==> config.mk <==
export PLATFORM = ihp-sg13g2
export DESIGN_NAME = cfg_chain_loader
export DESIGN_NICKNAME = d
export VERILOG_FILES = /design/src/rtl/cfg_chain_loader.sv
export SDC_FILE = /design/constraint.sdc
export NUM_CORES = 1
export LEC_CHECK = 0
export ABC_CLOCK_PERIOD_IN_PS = 1250
export BUFFER_PORTS_ARGS = -buffer_cell sg13g2_buf_2
export CORE_MARGIN = 22
export CORE_UTILIZATION = 25
export CTS_CLUSTER_DIAMETER = 120
export DETAILED_ROUTE_END_ITERATION = 6
export GPL_TIMING_DRIVEN = 0
export PLACE_DENSITY = 0.44
export RECOVER_POWER = 25
export SLEW_MARGIN = 20
export SYNTH_ARGS = -nofsm -noshare
export SYNTH_HDL_FRONTEND = slang
export SYNTH_SLANG_ARGS = --single-unit
==> constraint.sdc <==
create_clock -name clk -period 1.25 [get_ports clk]
set_input_delay 0.25 -clock clk [delete_from_list [all_inputs] [get_ports clk]]
set_output_delay 0.25 -clock clk [all_outputs]
set_load 0.02 [all_outputs]
==> src/rtl/cfg_chain_loader.sv <==
// Byte-stream loader for the fabric configuration chain: serializes MSB-first
// onto ccff_head with one prog_en pulse per bit, holding fabric_reset until the
// whole chain is written. Optional CRC-8 trailer check when CFG_CRC_EN is defined.
module cfg_chain_loader #(
  parameter int CHAIN_LEN  = 512,
  parameter int RST_CYCLES = 4
) (
  input  logic       clk,
  input  logic       reset,
  input  logic       start,
  input  logic [7:0] in_data,
  input  logic       in_valid,
  output logic       in_ready,
  output logic       ccff_head,
  output logic       prog_en,
  output logic       fabric_reset,
  output logic       fabric_set,
  output logic       busy,
  output logic       done,
  output logic       crc_err
);

  localparam int              CW        = $clog2(CHAIN_LEN + 1);
  localparam logic [CW-1:0]   LAST_BIT  = CW'(CHAIN_LEN - 1);
  localparam logic [7:0]      HOLD_LAST = 8'(RST_CYCLES - 1);

  typedef enum logic [2:0] {
    S_IDLE,
    S_HOLD,
    S_LOAD,
    S_SHIFT,
    S_CRC_LOAD,
    S_RELEASE,
    S_DONE,
    S_ERROR
  } state_t;

  state_t          state;
  logic [CW-1:0]   bit_cnt;
  logic [7:0]      hold_cnt;
  logic [7:0]      shreg;
  logic [2:0]      byte_bit;
  logic            session_start;

  // A new session may only begin from a resting state; start is ignored mid-session.
  assign session_start = start && (state == S_IDLE || state == S_DONE || state == S_ERROR);
  assign fabric_set    = 1'b0;

`ifdef CFG_CRC_EN
  logic [7:0] crc;

  function automatic logic [7:0] crc8_step(input logic [7:0] c, input logic b);
    return {c[6:0], 1'b0} ^ ((c[7] ^ b) ? 8'h07 : 8'h00);
  endfunction
`else
  assign crc_err = 1'b0;
`endif

  // NOTE: all state updates use non-blocking assignments so every register
  // samples the pre-edge values, independent of statement order.
  always_ff @(posedge clk or posedge reset) begin
    if (reset) begin
      state        <= S_IDLE;
      bit_cnt      <= '0;
      hold_cnt     <= 8'd0;
      shreg        <= 8'd0;
      byte_bit     <= 3'd0;
      in_ready     <= 1'b0;
      ccff_head    <= 1'b0;
      prog_en      <= 1'b0;
      fabric_reset <= 1'b1;
      busy         <= 1'b0;
      done         <= 1'b0;
`ifdef CFG_CRC_EN
      crc          <= 8'd0;
      crc_err      <= 1'b0;
`endif
    end else begin
      prog_en <= 1'b0;
      if (session_start) begin
        state        <= S_HOLD;
        busy         <= 1'b1;
        done         <= 1'b0;
        fabric_reset <= 1'b1;
        hold_cnt     <= 8'd0;
        bit_cnt      <= '0;
`ifdef CFG_CRC_EN
        crc          <= 8'd0;
        crc_err      <= 1'b0;
`endif
      end else begin
        case (state)
          S_HOLD: begin
            if (hold_cnt == HOLD_LAST) begin
              state    <= S_LOAD;
              in_ready <= 1'b1;
            end else begin
              hold_cnt <= hold_cnt + 8'd1;
            end
          end

          S_LOAD: begin
            if (in_valid) begin
              shreg    <= in_data;
              byte_bit <= 3'd0;
              in_ready <= 1'b0;
              state    <= S_SHIFT;
            end
          end

          S_SHIFT: begin
            ccff_head <= shreg[7];
            prog_en   <= 1'b1;
            shreg     <= {shreg[6:0], 1'b0};
            bit_cnt   <= bit_cnt + CW'(1);
            byte_bit  <= byte_bit + 3'd1;
`ifdef CFG_CRC_EN
            crc       <= crc8_step(crc, shreg[7]);
`endif
            // Chain end wins over byte end: leftover low bits are dropped.
            if (bit_cnt == LAST_BIT) begin
`ifdef CFG_CRC_EN
              state    <= S_CRC_LOAD;
              in_ready <= 1'b1;
`else
              state    <= S_RELEASE;
              hold_cnt <= 8'd0;
`endif
            end else if (byte_bit == 3'd7) begin
              state    <= S_LOAD;
              in_ready <= 1'b1;
            end
          end

`ifdef CFG_CRC_EN
          S_CRC_LOAD: begin
            if (in_valid) begin
              in_ready <= 1'b0;
              if (in_data == crc) begin
                state    <= S_RELEASE;
                hold_cnt <= 8'd0;
              end else begin
                state   <= S_ERROR;
                crc_err <= 1'b1;
                busy    <= 1'b0;
              end
            end
          end
`endif

          S_RELEASE: begin
            if (hold_cnt == HOLD_LAST) begin
              state        <= S_DONE;
              done         <= 1'b1;
              fabric_reset <= 1'b0;
              busy         <= 1'b0;
            end else begin
              hold_cnt <= hold_cnt + 8'd1;
            end
          end

          default: ;
        endcase
      end
    end
  end

endmodule

==> results of run 1 <==
==> worst max-delay path, stage by stage, from the launching register on <==
cell and delay (ns):
dfrbpq_1 0.20, or4_1 0.22, nor4_2 0.14, nand2b_2 0.15, nand4_1 0.13, buf_2 0.12
mux2_1 0.13
==> state kept, by name, indices dropped and copies added (netlist names) <==
name and count:
bit_cnt 10, busy 1, byte_bit 3, ccff_head 1, done 1, fabric_reset 1, hold_cnt 8, in_ready 1
prog_en 1, shreg 8, state 3
==> where the power goes <==
group          internal, mW  switching (mW)
combinational         0.655           0.610
sequential             2.23           0.195
clock                 0.269           0.282
total                  3.15            1.09
==> worst max-delay path by stage <==
stage	from	depth (start not counted)	endpoint
3_5_place_dp	state[0]	8	bit_cnt[8]
5_1_grt	state[0]	7	hold_cnt[7]
4_1_cts	state[1]	5	shreg[7]
2_1_floorplan	reset	1	bit_cnt[0]
3_3_place_gp	reset	2	hold_cnt[7]
6_report	hold_cnt[6]	6	state[1]
==> cells in the final DEF, fill, tap and decap left out, types with 2 or more instances in the layout <==
cell,count
nor4_2,2
nand4_1,4
mux2_1,21
dfrbpq_2,2
nor2_1,17
a22oi_1,5
nor2b_1,8
nor3_1,3
xnor2_1,4
a21o_1,3
and2_1,5
buf_1,18
or4_1,2
and3_1,3
nor2_2,3
a21oi_1,11
nand3_1,9
dfrbpq_1,36
nand2_1,12
tielo,2
nand2b_1,3
buf_4,13
inv_1,13
buf_2,20
xor2_1,6
o21ai_1,10
==> metal layers <==
layer,global-route usage,vias up,routed length [um]
Metal4,0,0,108
Metal5,0,-,0
Metal3,0.0569,19,2700
Metal2,0.0810,640,3210
Metal1,-,782,-
==> layout make-up <==
cell class	instances	area [um^2]
Multi-Input combinational cell	134	1500
Clock buffer	9	131
Fill cell	961	9850
Tie cell	2	14.5
Clock inverter	2	10.9
Buffer	7	83.5
Sequential cell	38	1870
Timing Repair Buffer	36	310
Inverter	12	67.1
==> kinds of logic (layout without fill, tap and decap cells) <==
| group | count (synthesis) | after routing | share of synthesized area |
|---|---|---|---|
| compound gates | 29 | 29 | 0.0809 |
| xor+xnor | 10 | 10 | 0.0415 |
| buf+inv | 19 | 66 | 0.0426 |
| flops | 38 | 38 | 0.532 |
| mux | 21 | 21 | 0.109 |
| other cells | 1 | 2 | 0.00208 |
| simple gates | 74 | 74 | 0.191 |
==> what timing repair did <==
| action | CTS | global route |
|---|---|---|
| gates resized for setup | 6 | 6 |
| setup endpoints to repair | 20 | 23 |
| setup buffers | 4 | 4 |
| pin swaps | 3 | 3 |
==> impl_metrics.toml, run 1 <==
[outcome]
status = "finished clean"

[synthesis]
ys_top_cells_by_count = "dfrbpq_1, mux2_1, nor2_1"
yosys.area.top_type = "dfrbpq_1"
netlist_instances = 192
ys_seq_area_frac = 0.532
yosysMostFrequentCell = "dfrbpq_1"
ys_types = 29
synth_top_cell_area_share = 0.532
ys.flop_type = "dfrbpq_1"
syn-cell-area_um2 = 3500
ys_seq_elements = 38
synth_area_leaders = "dfrbpq_1, mux2_1, nor2_1, a21oi_1, o21ai_1"
yosysWarnings = 1
avgSynthCellArea_um2 = 18.2

[clocking]
cts_tree = "done"
cts_root_buf = "buf_4"
cts_made_buffers = 9
clkTransAtPathRegs_ns = 0.05
cts_buffer_depth = 2
cts_sinks = 38
clock_latency_ns = 0.23
ctsHtreeMaxLevel = 3
ctsHoldBuffers = 0

[final_layout]
finish.utilization = 0.288
drive_gt1_frac = 0.183
syn_to_final_growth_pct = 14.0
antenna_cells = 0
fin_area_um2 = 3990
fin_nets = 252
fin_cells = 240

[setup_path]
end_kind = "flop"
crit_fanout = 3
ff2ff_path_depth = 6
rrSetupSlack_ns = 0.05
rr_startpoint = "hold_cnt[6]"
arrival_ns = 1.31
r2r-end = "state[1]"
critPathLaunchType = "flop"
path_class = "flop to flop"
crit_required_ns = 1.36

[global_route]
grt_usage = 0.0338
grt_pass1_wl_um = 9680
grt_max_degree = 9
grt_pass1_vias = 1550
overflow = 0
antenna_found_initial = 0

[placed_design]
preCtsSetupSlack_ns = -0.163
hpwl_um = 4480
place_area_um2 = 3740
place_inst = 221
place.gp.congestion = 0.478
io_buffers = 17

[sta]
hold_viol_final = 0
drv_fanout = 0
final.period_utilization = 0.957
worst_hold_slack_ns = 0.213
slew_headroom = 0.897
max_slew.worst_pin.slew_ns = 0.259
max_freq_mhz = 836
min_period_ns = 1.20
setup_viol = 0
setup_slack_ns = 0.0537
clock_skew_ns = 0.00745
setup_tns_ns = 0
maxSlewViolCount = 0
rsz0062_at_grt = "no"

[route]
drt_iter0_markers = 52
vias = 1441
drc_errors = 0
wl_um = 6020
avgRoutedWirePerCell_um = 25.1
viasPerCell = 6.00
drtPass1Iterations = 4
detail-route-antenna-nets = 0

[pwr]
p_per_area_nw_per_um2 = 1060
p_leak_nw = 627
finalPower_mw = 4.24
ir_drop_mv = 8.64

[floorplan]
row_count = 31
n_tap_cell = 0
dieArea_um2 = 26300
die_w_um = 162
ios = 20
core_area_um2 = 13800
die_h_um = 162
initial_core_util = 0.253

[min_path]
holdCritStartpoint = "in_data[0]"
hold_class = "input pin to flop"
min_to = "shreg[0]"
worstHoldPathCells = 3

[job]
drv_cap = 0
(Power assumes the default switching activity.)
==> run 2: changes to the inputs <==
Settings changed: PLACE_DENSITY 0.44 to 0.39.
==> run 2 against run 1 <==
  * Core utilization is 0.18 points higher
  * Sequential power barely moved
  * Sequential cell count unchanged
  * Die area unchanged
  * Combinational power up 4%
  * Power up 1.4%
  * Largest cell class unchanged
==> impl_metrics.toml, run 2 (synthesis gave the netlist of run 1 again) <==
[setup_path]
cpPeakStageDelay_ns = 0.22
arrival_ns = 1.29
critPathLaunchType = "flop"
slowest_stage = "or4_1"
crit_required_ns = 1.37
critical-path-top-delay-family = "simple AND/OR/NAND/NOR gates"
crit_fanout = 3
crit_buf_inv = 1
path_class = "flop to flop"
worstPathCellList = "or4_1, nor4_2, nand2b_2, nand4_1, buf_2, mux2_1"
end_kind = "flop"

[sta]
setup_slack_ns = 0.0804
clock_skew_ns = 0.00753
maxSlewViolCount = 0
final.period_utilization = 0.936
max_freq_mhz = 855
hold_viol_final = 0
rsz0062_at_grt = "no"
slew_headroom = 0.904
setup_viol = 0
drv_fanout = 0
max_slew.worst_pin.slew_ns = 0.241
min_period_ns = 1.17

[final_layout]
multi_input_area_um2 = 1500
largest_reg_flops = 10
drive_gt1_frac = 0.191
antenna_cells = 0
syn_to_final_growth_pct = 14.7
regArea_um2 = 1860
layout_common_cells = "dfrbpq_1, buf_2, mux2_1"
reg_top3 = "bit_cnt (10), hold_cnt (8), shreg (8)"
fillers = 958
finish.utilization = 0.290
fin_nets = 253
mostFrequentLayoutCell = "dfrbpq_1"
top_register = "bit_cnt"

[pwr]
power.internal_mw = 3.19
clock_power_share = 0.134
p_sw_frac = 0.258
power_frac_comb = 0.304
ir_drop_mv = 7.53
p_leak_nw = 627
pwr-share-seq = 0.563
p_per_area_nw_per_um2 = 1070
p_sw_mw = 1.11

[route]
vias = 1435
drtPass1Iterations = 4
drc_errors = 0
drt_iter0_markers = 61
wl_um = 6370
viasPerCell = 5.95
avgRoutedWirePerCell_um = 26.4
detail-route-antenna-nets = 0

[global_route]
grt_usage = 0.0355
grt_max_degree = 9
grt_pass1_vias = 1546
overflow = 0
antenna_found_initial = 0
grt_pass1_wl_um = 10000

[clocking]
cts_buffer_depth = 2
cts_root_buf = "buf_4"
cts_made_buffers = 9
cts_tree = "done"
cts_sinks = 38
ctsHoldBuffers = 0
clkTransAtPathRegs_ns = 0.05
ctsHtreeMaxLevel = 3
clock_latency_ns = 0.23

[floorplan]
n_tap_cell = 0
die_h_um = 162
row_count = 31
ios = 20
die_w_um = 162
initial_core_util = 0.253
core_area_um2 = 13800
dieArea_um2 = 26300

[placed_design]
io_buffers = 17
place.gp.congestion = 0.478
preCtsSetupSlack_ns = -0.191
hpwl_um = 4670

[min_path]
hold_class = "input pin to flop"

[job]
drv_cap = 0

[outcome]
status = "finished clean"
==> run 2: worst reg2reg max path: stages, from the launching register on <==
cell	delay, ns
dfrbpq_1	0.20
or4_1	0.22
nor4_2	0.13
nand2b_2	0.15
nand4_1	0.11
buf_2	0.11
mux2_1	0.13
==> run 2: cell type report <==
cell class,count,area share
sequential,38,0.464
multi-input combinational,134,0.375
timing repair buffer,38,0.0864
clock buffer,9,0.0326
buffer,6,0.0185
inverter,12,0.0167
tie,2,0.00362
clock inverter,2,0.00271
==> run 2: what timing repair did <==
action | 4_1_cts | 5_1_grt
setup buffers | 4 | 6
gates resized for setup | 7 | 3
endpoints found under the hold margin | 0 | 0
pin swaps | 4 | 2
endpoints found under the setup margin | 20 | 12
cloned | 0 | 0
==> run 2: power groups by stage <==
stage	clock, mW	sequential, mW	combinational (mW)
floorplan	0	2.42	0.914
finish	0.575	2.42	1.31
global route	0.662	2.46	1.46
CTS	0.597	2.43	1.32
global placement	0	2.44	1.20
detailed placement	0	2.44	1.23
==> run 2: per-stage QoR <==
stage | total power [mW] | instance area [um^2] | setup TNS, ns | std cells | hold slack [ns]
2_1_floorplan | 3.34 | 3500 | 0 | 193 | 0.259
3_3_place_gp | 3.64 | 3660 | -10.65 | 210 | 0.276
3_5_place_dp | 3.67 | 3740 | -3.07 | 221 | 0.279
4_1_cts | 4.34 | 3960 | 0 | 236 | 0.197
5_1_grt | 4.57 | 4010 | 0 | 241 | 0.193
6_report | 4.30 | 4010 | 0 | 241 | 0.205
==> run 2: per-layer routing <==
layer | GRT usage | routed length, um | vias to the layer above
Metal1 | - | - | 783
Metal2 | 0.0880 | 3360 | 638
Metal3 | 0.0578 | 2930 | 14
Metal4 | 0 | 84 | 0
Metal5 | 0 | 0 | -
==> run 2: path summary, 6_finish.rpt <==
| check | startpoint | end | slack (ns) | depth (start not counted) |
|---|---|---|---|---|
| min reg2reg | hold_cnt[1] | hold_cnt[1] | 0.28 | 2 |
| min in group asynchronous | reset | bit_cnt[5] | 0.44 | 3 |
| min | in_data[0] | shreg[0] | 0.20 | 3 |
| max reg2reg | hold_cnt[6] | state[1] | 0.08 | 6 |
| max in group asynchronous | reset | done | 0.42 | 4 |
| max | hold_cnt[6] | state[1] | 0.08 | 6 |
